## config.mk

```make
export PLATFORM = ihp-sg13g2
export DESIGN_NAME = read_d_fetch_seq
export DESIGN_NICKNAME = d
export VERILOG_FILES = /design/src/rtl/read_d_pkg.sv /design/src/rtl/read_d_fetch_seq_skid_buf.sv /design/src/rtl/read_d_fetch_seq.sv
export SDC_FILE = /design/constraint.sdc
export NUM_CORES = 1
export LEC_CHECK = 0
export ABC_CLOCK_PERIOD_IN_PS = 2300
export BUFFER_PORTS_ARGS = -buffer_cell sg13g2_buf_2
export CAP_MARGIN = 20
export CORE_ASPECT_RATIO = 1.1
export CORE_MARGIN = 22
export CORE_UTILIZATION = 45
export CTS_CLUSTER_DIAMETER = 30
export DETAILED_ROUTE_END_ITERATION = 12
export HOLD_SLACK_MARGIN = 0.05
export PLACE_DENSITY = 0.82
export SLEW_MARGIN = 10
export SYNTH_ARGS = -nofsm -noshare
export SYNTH_HDL_FRONTEND = slang
export SYNTH_SLANG_ARGS = --single-unit
```

## constraint.sdc

```tcl
create_clock -name clk -period 2.3 [get_ports clk]
set_clock_uncertainty 0.15 [all_clocks]
set_input_delay 0.69 -clock clk [delete_from_list [all_inputs] [get_ports clk]]
set_output_delay 0.69 -clock clk [all_outputs]
set_load 0.03 [all_outputs]
```

## src/rtl/read_d_pkg.sv

```systemverilog
// read_d_pkg: shared types and constants for the read/D(i) fetch sequencer.
// Widths: AW = ROM address, DW = D(i), SW = symbol (00 A, 01 C, 10 G, 11 T).
package read_d_pkg;
  localparam int AW = 8;
  localparam int DW = 8;
  localparam int SW = 2;
  localparam logic [AW-1:0] SENTINEL_ADDR = {AW{1'b1}};
  localparam logic [SW-1:0] SYM_A = 2'b00;
  localparam logic [SW-1:0] SYM_C = 2'b01;
  localparam logic [SW-1:0] SYM_G = 2'b10;
  localparam logic [SW-1:0] SYM_T = 2'b11;
  typedef enum logic [1:0] {IDLE, FETCH, PRESENT, DONE} state_t;
  typedef struct packed {
    logic [AW-1:0] idx;
    logic [SW-1:0] sym;
    logic [DW-1:0] d;
    logic          last;
  } entry_t;
  // The i = -1 sentinel never carries ROM data, whatever the ROM holds there.
  function automatic entry_t make_entry(input logic [AW-1:0] idx, input logic [SW-1:0] sym,
                                        input logic [DW-1:0] d);
    logic last;
    last = idx == SENTINEL_ADDR;
    return '{idx: idx, sym: last ? '0 : sym, d: last ? '0 : d, last: last};
  endfunction
endpackage

```

## src/rtl/read_d_fetch_seq_skid_buf.sv

```systemverilog
// read_d_skid_buf: 2-entry valid/ready buffer between the ROM fetch stage and the search core.
// Ports: clk, rst (async, active high), flush (drops both entries),
//        in_valid/in_ready/in_data (push side), out_valid/out_ready/out_data (pop side).
module read_d_skid_buf import read_d_pkg::*; (
  input  logic   clk,
  input  logic   rst,
  input  logic   flush,
  input  logic   in_valid,
  output logic   in_ready,
  input  entry_t in_data,
  output logic   out_valid,
  input  logic   out_ready,
  output entry_t out_data
);
  entry_t mem [2];
  logic rd, wr, push, pop;
  logic [1:0] count;
  // A full buffer still accepts when the head leaves in the same cycle, which keeps 1 entry/cycle.
  assign in_ready = count != 2'd2 || out_ready;
  assign out_valid = count != 2'd0;
  assign out_data = mem[rd];
  assign push = in_valid && in_ready;
  assign pop = out_valid && out_ready;
  always_ff @(posedge clk or posedge rst) begin
    if (rst) begin
      mem[0] <= '0;
      mem[1] <= '0;
      rd <= 1'b0;
      wr <= 1'b0;
      count <= 2'd0;
    end else if (flush) begin
      rd <= 1'b0;
      wr <= 1'b0;
      count <= 2'd0;
    end else begin
      if (push) mem[wr] <= in_data;
      wr <= wr ^ push;
      rd <= rd ^ pop;
      count <= count + 2'(push) - 2'(pop);
    end
  end
endmodule

```

## src/rtl/read_d_fetch_seq.sv

```systemverilog
// read_d_fetch_seq: walks a read from i = len-1 down to the i = -1 sentinel, streaming (i, sym, D(i)).
// Ports: clk, rst (async, active high); start/abort pulses, len; busy/done status;
//        rom_ce/rom_addr out, rom_d_i/rom_read_i in; out_valid/out_ready handshake with
//        out_idx/out_sym/out_d/out_last payload.
// Build option READ_D_PREFETCH_EN: 2-entry skid buffer, fetch overlaps presentation (1 entry/cycle).
module read_d_fetch_seq import read_d_pkg::*; (
  input  logic          clk,
  input  logic          rst,
  input  logic          start,
  input  logic          abort,
  input  logic [AW-1:0] len,
  output logic          busy,
  output logic          done,
  output logic          rom_ce,
  output logic [AW-1:0] rom_addr,
  input  logic [DW-1:0] rom_d_i,
  input  logic [SW-1:0] rom_read_i,
  output logic          out_valid,
  input  logic          out_ready,
  output logic [AW-1:0] out_idx,
  output logic [SW-1:0] out_sym,
  output logic [DW-1:0] out_d,
  output logic          out_last
);
  state_t state, state_n, present_nx;
  logic [AW-1:0] cnt;
  logic hs, fetch_adv, cnt_dec;
  entry_t fetched, head;
  assign rom_addr = cnt;
  assign fetched = make_entry(cnt, rom_read_i, rom_d_i);
  assign {out_idx, out_sym, out_d, out_last} = head;
  assign hs = out_valid && out_ready;
  assign busy = state == FETCH || state == PRESENT;
  assign done = state == DONE;
`ifdef READ_D_PREFETCH_EN
  logic in_ready;
  read_d_skid_buf u_buf (
    .clk       (clk),
    .rst       (rst),
    .flush     (abort && busy),
    .in_valid  (state == FETCH),
    .in_ready  (in_ready),
    .in_data   (fetched),
    .out_valid (out_valid),
    .out_ready (out_ready),
    .out_data  (head)
  );
  // FETCH keeps issuing until the sentinel goes in; PRESENT only drains the buffer.
  assign rom_ce = state == FETCH && in_ready;
  assign fetch_adv = rom_ce && fetched.last;
  assign cnt_dec = rom_ce && !fetched.last;
  assign present_nx = PRESENT;
`else
  entry_t out_q;
  always_ff @(posedge clk or posedge rst) begin
    if (rst) out_q <= '0;
    else if (state == FETCH && !abort) out_q <= fetched;
  end
  assign head = out_q;
  assign out_valid = state == PRESENT;
  assign rom_ce = state == FETCH;
  assign fetch_adv = 1'b1;
  assign cnt_dec = state == PRESENT && hs && !out_q.last;
  assign present_nx = hs ? FETCH : PRESENT;
`endif
  always_comb begin
    state_n = IDLE;
    if (state == IDLE) state_n = start ? FETCH : IDLE;
    else if (state == FETCH) state_n = abort ? DONE : fetch_adv ? PRESENT : FETCH;
    else if (state == PRESENT) state_n = (abort || (hs && out_last)) ? DONE : present_nx;
  end
  always_ff @(posedge clk or posedge rst) begin
    if (rst) begin
      state <= IDLE;
      cnt <= '0;
    end else begin
      state <= state_n;
      if (state == IDLE && start) cnt <= len - AW'(1);
      else if (cnt_dec) cnt <= cnt - AW'(1);
    end
  end
endmodule

```

==> metrics list, run 1 <==
- Across the run, the number of max-cap violations was 0.
- For this block, the routed nets add up to 5076 um of wire.
* Power density relative to cell area: 666.5 nW/um2
- Dividing the detail-routed via count by the number of cells gives 5.475.
- In this run the post-CTS setup repair buffer count came out at 0.
- 0 antenna diodes ended up in the layout.
- Of the cells placed in the final design, the portion with a size suffix greater than 1 is 30.59%.
* Net count reported at finish: 241
* Worst setup path end: out_valid
* H-tree level count: 3
- In the final timing run, aggregate negative setup slack is 0 ns.
- At the later pin of the worst-skew pair, clock insertion delay measures 0.21 ns.
* Crit Path Max Fanout: 7
- Gr ovfl total: 0
- STA classifies the critical path endpoint as a primary output.
- Worst Max-Slew Pin Slew: 0.2739 ns
* CTS tree: built
- Share of the synthesized area in the top cell type: 53.70%
* Post-Layout Cell Count: 219
* Number of antenna violations at the first check in global routing: 0
- Entering global routing, the biggest net connects 9 pins.
* Ports: 54
- Of all cell types, the one taking the most synthesized area is sg13g2_dfrbpq_1.
- Final critical-path required period: 1.667 ns
* Syn Area/Cell: 16.85 um2
- The number of global-route vias before repair came to 1246.
* Cell count after placement: 207
* Final worst path period share: 72.48%
- Once the floorplan was initialized, standard cells occupied 45.68% of the core.
- Crit path launch type: flop
- The worst hold path passes through 2 cells.
- Across the placement rows, the number of tap cells is 0.
* Critical path required time: 1.46 ns
* Clock transition at the registers of the reported paths: 0.04 ns
- The worst register-to-register path ends at out_d[6].
- #FFs+latches synth: 29
- Core Util, Final: 55.76%
* Number of clock buffers inserted by TritonCTS: 9
- Count of warnings emitted by yosys: 1
* Total core area: 5792 um2
- Metal4 routed wirelength: 95 um
- The floorplan step defined a die boundary enclosing 14570 um2.
- Logic depth of the worst register-to-register path: 6
* Count of clock tree sinks: 29
- Port-buffer cells: 53
* Top cells by area, synth: sg13g2_dfrbpq_1, sg13g2_o21ai_1, sg13g2_mux2_1, sg13g2_nand2_1, sg13g2_inv_1
* Placer Congestion: 0.5248
- Signal arrival time at the worst endpoint: 0.83 ns
* Metal3 routed wirelength: 2135 um
- Static leakage power: 177.7 nW
* Peak VDD IR: 0.003983 V
- In the final routing, the length of wire on Metal2 measures 2846 um.
* Count of final max-slew check failures: 0
- The die is 117.1 um wide.
- Number of gates given a new drive strength after cts: 0
- Class of the most critical setup path: reg2out
* Fill cell count: 328
* Reg2reg setup slack: 1.00 ns
- Post-CTS Hold Fix Bufs: 0
- Tightest Hold Check Type: reg2reg
* Average routed wire per standard cell: 23.18 um
* Detailed-router iteration count before antenna repair: 4
- Final Hold Violating Endpoints: 0
* Finish-stage setup viols: 0
- Cell Area, Synth: 2645 um2
- In this run, the number of DRC markers left after iteration 0 of detailed routing was 59.
- Total nets after synthesis: 180
- Synth unique cells: 27
* Post-placement worst setup slack: 0.6009 ns
- Max-slew headroom: 89.08%
* Maximum clock path buffer count: 2
- In this run the clock root is driven by a sg13g2_buf_4.
- The most critical setup path has its startpoint at state[0].
- Sequential elements use 53.70% of the synthesized area.
- Detailed routing inserted a total of 1199 vias.
- Global Route Usage Sum: 5.019%
- After detailed routing, the number of remaining DRC violations is 0.
- The floorplan step set the die height to 124.4 um.
- Area grow syn2layout: 22.08%
* Fmax: 599.9 MHz
* Global-route wire length before repair: 7819 um
- Pins over their fanout limit: 0
* Final HPWL DP: 4215 um
- The worst register-to-register path begins at state[1].
- Setup repair after global routing left no endpoint under its margin.
* Run status: completed
- Antenna Violating Nets Remaining: 0
* Cell Rows: 21
- Synthesis produced a netlist whose cell count is 157.
* Final worst-path setup slack: 0.6331 ns
-- per-stage QoR --
step	hold slack (ns)	total power, mW	cell area [um2]
floorplan	0.1577	1.641	2645
global placement	0.1214	1.895	3083
detailed placement	0.1254	1.908	3083
CTS	0.1350	2.173	3230
global route	0.1504	2.269	3230
finish	0.1316	2.153	3230
-- Yosys cell counts, drive strengths merged --
library cell / n
a21o: 1
a21oi: 5
a221oi: 1
a22oi: 1
and2: 2
buf: 12
dfrbpq: 29
inv: 17
mux2: 7
nand2: 17
nand2b: 4
nand3: 4
nand4: 5
nor2: 8
nor2b: 2
nor3: 4
nor4: 4
o21ai: 22
or2: 3
or4: 1
xnor2: 6
xor2: 2
-- worst min path at each step --
stage,from,endpoint,slack [ns]
floorplan,rom_addr[6],out_idx[6],0.16
detailed placement,out_d[5],out_d[5],0.13
global route,out_idx[0],out_idx[0],0.15
finish,out_idx[0],out_idx[0],0.13
CTS,out_d[5],out_d[5],0.13
global placement,out_sym[1],out_sym[1],0.12
-- routing by layer --
metal / GRT usage, % / vias to the layer above / part of all wire, %
Metal5: 0 / - / 0
Metal4: 0 / 0 / 1.9
Metal3: 7.019 / 15 / 42
Metal2: 13.97 / 519 / 56
Metal1: - / 665 / -
-- cell families (layout without fill, tap and decap cells) --
logic type | count (synthesis) | after routing | share of synthesized area, %
AND/OR/NAND/NOR | 54 | 54 | 18.59
AO/OA/AOI/OAI | 30 | 30 | 10.70
flip-flops | 29 | 29 | 53.70
buffers and inverters | 29 | 91 | 7.819
XOR/XNOR | 8 | 8 | 4.390
multiplexers | 7 | 7 | 4.801
-- worst max-delay path: stages, from the launching register on --
cell and delay [ns]:
sg13g2_dfrbpq_1 0.23, sg13g2_nand2b_1 0.19, sg13g2_inv_4 0.07, sg13g2_buf_2 0.13
-- state kept, by name, indices dropped and copies added, names as in the netlist --
signal,cells
out_sym,2
state,2
out_idx,8
out_d,8
out_last,1
rom_addr,8
-- cells in the final DEF (no fill, tap or decap), drive strengths merged --
cell type	n
or4	1
or2	3
xor2	2
and2	2
nand3	4
nor3	4
nand2	17
mux2	7
nor2	8
xnor2	6
nor2b	2
nor4	4
buf	71
a221oi	1
nand4	5
dfrbpq	29
nand2b	4
o21ai	22
inv	20
a22oi	1
a21o	1
a21oi	5
-- final cells by class --
| type | instances | area, um2 | area share, % |
|---|---|---|---|
| timing repair buffer | 62 | 546.1 | 16.91 |
| clock inverter | 3 | 16.33 | 0.5056 |
| sequential | 29 | 1421 | 43.99 |
| multi-input combinational | 99 | 1018 | 31.52 |
| inverter | 17 | 97.98 | 3.034 |
| clock buffer | 9 | 130.6 | 4.045 |
-- power by group --
group / internal, mW / total, mW / switching, mW
combinational: 0.288 / 0.766 / 0.477
clock: 0.146 / 0.263 / 0.117
sequential: 1.00 / 1.12 / 0.121
Note: power is estimated with default switching activity, not from simulation.
==> inputs of run 2 (changes only) <==
- ABC_CLOCK_PERIOD_IN_PS: 2300 -> 1500
- PLACE_DENSITY: 0.82 -> 0.85
- clock period: 2.3 -> 1.5 ns (I/O delays scaled with it)
==> run 2 against run 1 <==
Compared with the run above: clock-buffer cell count stayed put; via count decreased by 1.0%; register-to-register slack worse by 0.74 ns; worst hold slack worse by 0.0017 ns; clock power is 51% higher; first-iteration DRC count fell by 1.7%; die area did not move; core utilization increased by 0.75 points; critical path depth unchanged; wire length is 0.30% higher; critical path type unchanged; largest power group unchanged.
==> metrics list, run 2 (synthesis gave the netlist of run 1 again) <==
- H-tree level count: 3 (unchanged)
* Share of post-route cells with drive strength above 1: 32.58% (+2.0 points)
* Detailed-route vias per instance: 5.371 (-1.9%)
* Worst Setup End Kind: primary output
- The DRC marker count from the first detailed-route iteration came to 58 (-1.7%).
- Maximum clock path buffer count: 2 (unchanged)
* Reg-to-reg startpoint: state[1]
- Critical path required time: 0.90 ns (-0.56 ns)
- The cell leakage power was 174.5 nW (-1.8%).
* Gr ovfl total: 0 (unchanged)
* Final worst-path setup slack: 0.08553 ns (-0.5475 ns)
- The maximum resistive drop on vdd came to 0.007014 V (+76%).
- The count of buffers added by post-CTS timing repair for setup was 0 (unchanged).
* CTS tree: built
- The I/O pin count was 54 (unchanged).
* Global-route wire length before repair: 7747 um (-0.92%)
* Well tap count: 0 (unchanged)
- The worst hold margin came to 0.1299 ns (-0.001722 ns).
- Highest-count cells in the layout ignoring fill and taps: sg13g2_buf_2, sg13g2_dfrbpq_1, sg13g2_o21ai_1
- DRC violations left: 0 (unchanged)
- The Metal4 wirelength from detailed routing is 66 um (-31%).
* Number of global-route vias before repair: 1211 (-2.8%)
* Final critical-path required period: 1.414 ns
* Routed length on Metal2: 2966 um (+4.2%)
* Number of antenna violations at the first check in global routing: 0 (unchanged)
- The worst reg-to-reg path cell count is 5 (-1).
- Starting density of the core: 45.68% (unchanged)
- Worst Min Path Start: out_sym[0]
- The HPWL after detailed placement is 4207 um (-0.20%).
- The hold path depth is 2 (unchanged).
* Antenna Violating Nets Remaining: 0 (unchanged)
- Pin count of the biggest net entering global routing: 9 (unchanged)
- The clock buffer count from CTS is 9 (unchanged).
* Crit path launch type: flop
- Commonest non-fill, non-tap cell in the layout: sg13g2_buf_2
- Number of gates given a new drive strength after cts: 0 (unchanged)
- Clock Latency Late Sink: 0.21 ns (about the same)
- The number of endpoints with negative hold slack in the final report was 0 (unchanged).
* Power density relative to cell area: 1008 nW/um2 (+51%)
- The setup violation total in the final timing report is 0 (unchanged).
- Pins over their fanout limit: 0 (unchanged)
* Net switching power of the design: 1.074 mW (+50%)
* Count of max-cap constraint violations: 0 (unchanged)
- The clock sink total was 29 (unchanged).
- Area grow syn2layout: 23.73%
- Full die area: 14570 um2 (unchanged)
- Total length of routed wires: 5091 um (+0.30%)
- Fmax: 707.0 MHz
- Total core area: 5792 um2 (unchanged)
- The setup TNS was 0 ns (unchanged).
- The fraction of power consumed by combinational cells was 35.9% (+0.3 points).
* Signal arrival time at the worst endpoint: 0.81 ns (-0.02 ns)
- The run finished with clean final reports.
- The number of hold-repair buffers added at the cts stage was 0 (unchanged).
- The number of vias in the routed layout is 1187 (-1.0%).
* Post-placement worst setup slack: 0.03024 ns (-0.5706 ns)
* Average routed wire per standard cell: 23.04 um (-0.61%)
* Class of the most critical setup path: reg2out
* Cell Rows: 21 (unchanged)
- Reg2reg setup slack: 0.26 ns (-0.74 ns)
- The actual slew at the worst max-slew pin is 0.1893 ns (-0.08461 ns).
* Reg2reg end: out_d[6]
* Placer Congestion: 0.5114 (-2.6%)
* Vert. Die Dim: 124.4 um (unchanged)
- The switching portion of total power is 32.58% (-0.62 points).
- Detailed-router iteration count before antenna repair: 4 (unchanged)
- Count of final max-slew check failures: 0 (unchanged)
* Max-slew headroom: 92.45% (+3.4 points)
- Net count reported at finish: 243 (+0.83%)
- The worst hold path terminates at out_sym[0].
- Library cell used as clock root buffer: sg13g2_buf_4
* Clock transition at the registers of the reported paths: 0.04 ns (about the same)
- Crit Path Max Fanout: 7 (unchanged)
- Dividing the final minimum period by the clock period gives 94.30%.
- Share of power burned in registers: 52.1% (about the same)
- The clock network power share came to 12.0% (-0.2 points).
* Port-buffer cells: 53 (unchanged)
- The antenna diode count came to 0 (unchanged).
* Die width: 117.1 um (unchanged)
- The aggregate global-route resource usage came to 4.927% (-0.092 points).
- The final standard cell utilization of the core was 56.52% (+0.75 points).
- Internal power: 2.224 mW (+55%)
- The path class of the tightest hold or removal check is reg2reg.
* Unrepaired setup endpoints after global routing: false
- The Metal3 wirelength from detailed routing was 2058 um (-3.6%).
## run 2: area by class of cell
cell class / count / area (um2)
Clock inverter: 3 / 16.33
Fill cell: 332 / 2518
Multi-Input combinational cell: 99 / 1018
Sequential cell: 29 / 1421
Clock buffer: 9 / 130.6
Inverter: 17 / 97.98
Timing Repair Buffer: 64 / 589.7
## run 2: critical path, cell delays in order (launching register included)
cell             delay, ns
sg13g2_dfrbpq_1       0.24
sg13g2_nand2b_1       0.18
sg13g2_inv_4          0.07
sg13g2_buf_2          0.12
## run 2: through the flow
stage          power [mW]  instance area (um2)  instances
2_1_floorplan       2.516                 2645        157
3_3_place_gp        2.922                 3126        209
3_5_place_dp        2.946                 3126        209
4_1_cts             3.346                 3273        221
5_1_grt             3.477                 3273        221
6_report            3.298                 3273        221
## run 2: worst max path at each step
stage          startpoint          end  slack (ns)
2_1_floorplan      len[1]  rom_addr[7]        0.18
3_3_place_gp       len[0]  rom_addr[7]        0.07
3_5_place_dp       len[0]  rom_addr[7]        0.03
4_1_cts          state[1]    out_valid        0.08
5_1_grt          state[1]    out_valid       0.009
6_report         state[1]    out_valid        0.09
## run 2: power groups by stage
stage                     logic [mW]  registers (mW)  clock network, mW
after floorplan                0.624            1.89                  0
after global placement          1.20            1.72                  0
after detailed placement        1.21            1.74                  0
after CTS                       1.21            1.73              0.404
after global routing            1.29            1.76              0.431
final                           1.18            1.72              0.396
## run 2: routing by layer
| metal | GRT usage [%] | up-vias | share of wire (%) |
|---|---|---|---|
| Metal1 | - | 671 | - |
| Metal2 | 13.68 | 512 | 58 |
| Metal3 | 6.921 | 4 | 40 |
| Metal4 | 0 | 0 | 1.3 |
| Metal5 | 0 | - | 0 |
==> inputs of run 3 (changes only) <==
- ABC_CLOCK_PERIOD_IN_PS: 1500 -> 1300
- CELL_PAD_IN_SITES_DETAIL_PLACEMENT: unset -> 1
- CELL_PAD_IN_SITES_GLOBAL_PLACEMENT: unset -> 2
- CORE_UTILIZATION: 45 -> 29
- PLACE_DENSITY: 0.85 -> 0.86
- clock period: 1.5 -> 1.3 ns (I/O delays scaled with it)
==> run 3 against run 2 <==
Compared with the run above: clock power up 21%; sequential share of layout area down 2.6 points; flip-flop and latch count unchanged; critical path depth up 4; cell area up 6.6%; clock-buffer cell count unchanged.
==> metrics list, run 3 (synthesis gave the netlist of run 1 again) <==
- The worst setup slack after layout is 0.03981 ns (-0.04573 ns).
- Average routed wire per standard cell: 25.65 um (+11%)
- Worst Hold Margin: 0.1319 ns (+0.001963 ns)
- The first-pass iteration count of the detailed router came to 4 (unchanged).
- The total congestion overflow is 0 (unchanged).
* Final critical-path required period: 1.260 ns
- The number of slew-limit violations in the final report was 0 (unchanged).
- The number of global-route vias before repair is 1456 (+20%).
- Starting density of the core: 29.67% (-16 points)
- Cell Rows: 26 (+24%)
- Crit Path Max Fanout: 3 (-4)
- Final HPWL DP: 4951 um (+18%)
- The Metal2 layer wirelength in the final routing was 3565 um (+20%).
- Via count: 1281 (+7.9%)
- Setup repair after global routing could not meet its margin everywhere.
- Pins over their fanout limit: 0 (unchanged)
- Count of clock tree sinks: 29 (unchanged)
- The die footprint is 19470 um2 (+34%).
- Well tap count: 0 (unchanged)
* Clock transition at the registers of the reported paths: 0.04 ns (about the same)
- The aggregate global-route resource usage came to 4.556% (-0.37 points).
- Final worst path period share: 96.94%
* Maximum clock path buffer count: 2 (unchanged)
- The DRC marker count from the first detailed-route iteration is 46 (-21%).
- The setup slack after placement is -0.07299 ns (-0.1032 ns).
- The endpoint required time on the critical path was 1.24 ns (+0.34 ns).
- The number of antenna violations at the first check in global routing was 0 (unchanged).
- For this run, the top clock speed supported by timing is 793.5 MHz.
* Cell depth of the worst min-delay path: 2 (unchanged)
- The area of the core was 8916 um2 (+54%).
- Die width: 135.1 um (+15%)
- From synthesis to final layout, the design area changed by 31.89%.
- Power density relative to cell area: 1161 nW/um2 (+15%)
- The worst setup path is captured at a flop.
- The area taken by flip-flops and latches is 1424 um2 (+0.25%).
- The library cell used most frequently in the layout, excluding fill and tap cells, is sg13g2_buf_2.
* Worst Max-Slew Pin Slew: 0.2180 ns (+0.02869 ns)
- The later-pin clock latency in the skew report came to 0.21 ns (about the same).
* Total length of routed wires: 6104 um (+20%)
- The clock buffer count from CTS is 9 (unchanged).
- The remaining number of nets flagged by the antenna check after routing was 0 (unchanged).
- The endpoint arrival time on the critical path is 1.20 ns (+0.39 ns).
- The fill cell instance count of the final layout is 648 (+95%).
- Area taken by multi-input logic gates: 1036 um2 (+1.8%)
* Port-buffer cells: 53 (unchanged)
- The DRC violation count after routing came to 0 (unchanged).
- Global-route wire length before repair: 9684 um (+25%)
* Pin count of the biggest net entering global routing: 9 (unchanged)
- The number of vias per cell after detailed routing is 5.382 (+0.21%).
- Tightest Hold Check Type: reg2reg
- Count of max-cap constraint violations: 0 (unchanged)
* Top routing layer in use: Metal4
- The total number of H-tree levels is 3 (unchanged).
* Core Util, Final: 39.13% (-17 points)
* Class of the most critical setup path: reg2reg
* Placer Congestion: 0.4976 (-2.7%)
- The worst reg-to-reg path cell count is 7 (+2).
* Max-slew headroom: 91.31% (-1.1 points)
- The antenna diode count came to 0 (unchanged).
* Peak VDD IR: 0.01013 V (+44%)
- The final net count is 260 (+7.0%).
- Vert. Die Dim: 144.2 um (+16%)
* Static leakage power: 338.9 nW (+94%)
- Leaving out fill and tap cells, the most frequent cells in the layout are sg13g2_buf_2, sg13g2_dfrbpq_1, sg13g2_o21ai_1.
- The cell sitting at the root of the clock tree is a sg13g2_buf_4.
- The flow ran to the end, and the final reports show no timing, DRC or antenna violations.
- Metal3 routed wirelength: 2509 um (+22%)
* Share of post-route cells with drive strength above 1: 34.45% (+1.9 points)
- The I/O pin count was 54 (unchanged).
* Crit path launch type: flop
* Metal4 routed wirelength: 29 um (-56%)
* Final Hold Violating Endpoints: 0 (unchanged)
- TritonCTS built the clock tree.
- Finish-stage setup viols: 0 (unchanged)
-- run 3: cell count changes in the layout (fill, tap and decap cells not counted), sizes merged --
cell / before / now
buf: 73 / 90
-- run 3: worst max-delay path, cell delays in order (launching register included) --
cell and delay, ns:
sg13g2_dfrbpq_2 0.19, sg13g2_nand2b_2 0.15, sg13g2_buf_1 0.09, sg13g2_buf_1 0.06, sg13g2_buf_1 0.09, sg13g2_nor4_1 0.17, sg13g2_xnor2_1 0.14, sg13g2_a22oi_1 0.09
-- run 3: stage by stage --
step / setup TNS [ns] / power, mW / instance area, um2 / std cells
final: 0 / 4.052 / 3489 / 238
after global routing: -0.03449 / 4.295 / 3489 / 238
after CTS: 0 / 4.043 / 3440 / 237
after detailed placement: -0.2049 / 3.450 / 3210 / 219
after global placement: -0.09389 / 3.421 / 3210 / 219
after floorplan: 0 / 2.903 / 2645 / 157
-- run 3: layer usage --
| metal | vias up | global-route usage (%) |
|---|---|---|
| Metal3 | 6 | 6.563 |
| Metal4 | 0 | 0 |
| Metal1 | 703 | - |
| Metal5 | - | 0 |
| Metal2 | 572 | 12.27 |
-- run 3: worst paths after layout --
| check | start | endpoint | slack, ns |
|---|---|---|---|
| setup reg to reg | state[0] | rom_addr[2] | 0.04 |
| hold / removal | out_idx[6] | out_idx[6] | 0.13 |
| min in group asynchronous | rst | out_idx[1] | 0.41 |
| hold reg to reg | out_idx[6] | out_idx[6] | 0.13 |
| setup / recovery | state[0] | rom_addr[2] | 0.04 |
| max in group asynchronous | rst | rom_addr[3] | 0.39 |
-- run 3: where the power goes --
group | internal (mW) | switching, mW | total, mW
logic | 0.671 | 0.915 | 1.59
registers | 1.78 | 0.205 | 1.99
clock network | 0.259 | 0.221 | 0.481
total | 2.71 | 1.34 | 4.05
-- run 3: what timing repair did --
action / 4_1_cts / 5_1_grt
setup buffers: 6 / 1
pin swaps: 0 / 0
hold buffers: 0 / 0
resized for setup: 7 / 8
setup endpoints to repair: 2 / 10
-- run 3: area by class of cell --
class	instances	area share, %
clock buffers	9	3.744
clock inverters	3	0.4680
inverters	17	2.808
multi-input cells	99	29.69
flip-flops and latches	29	40.82
repair buffers	81	22.46
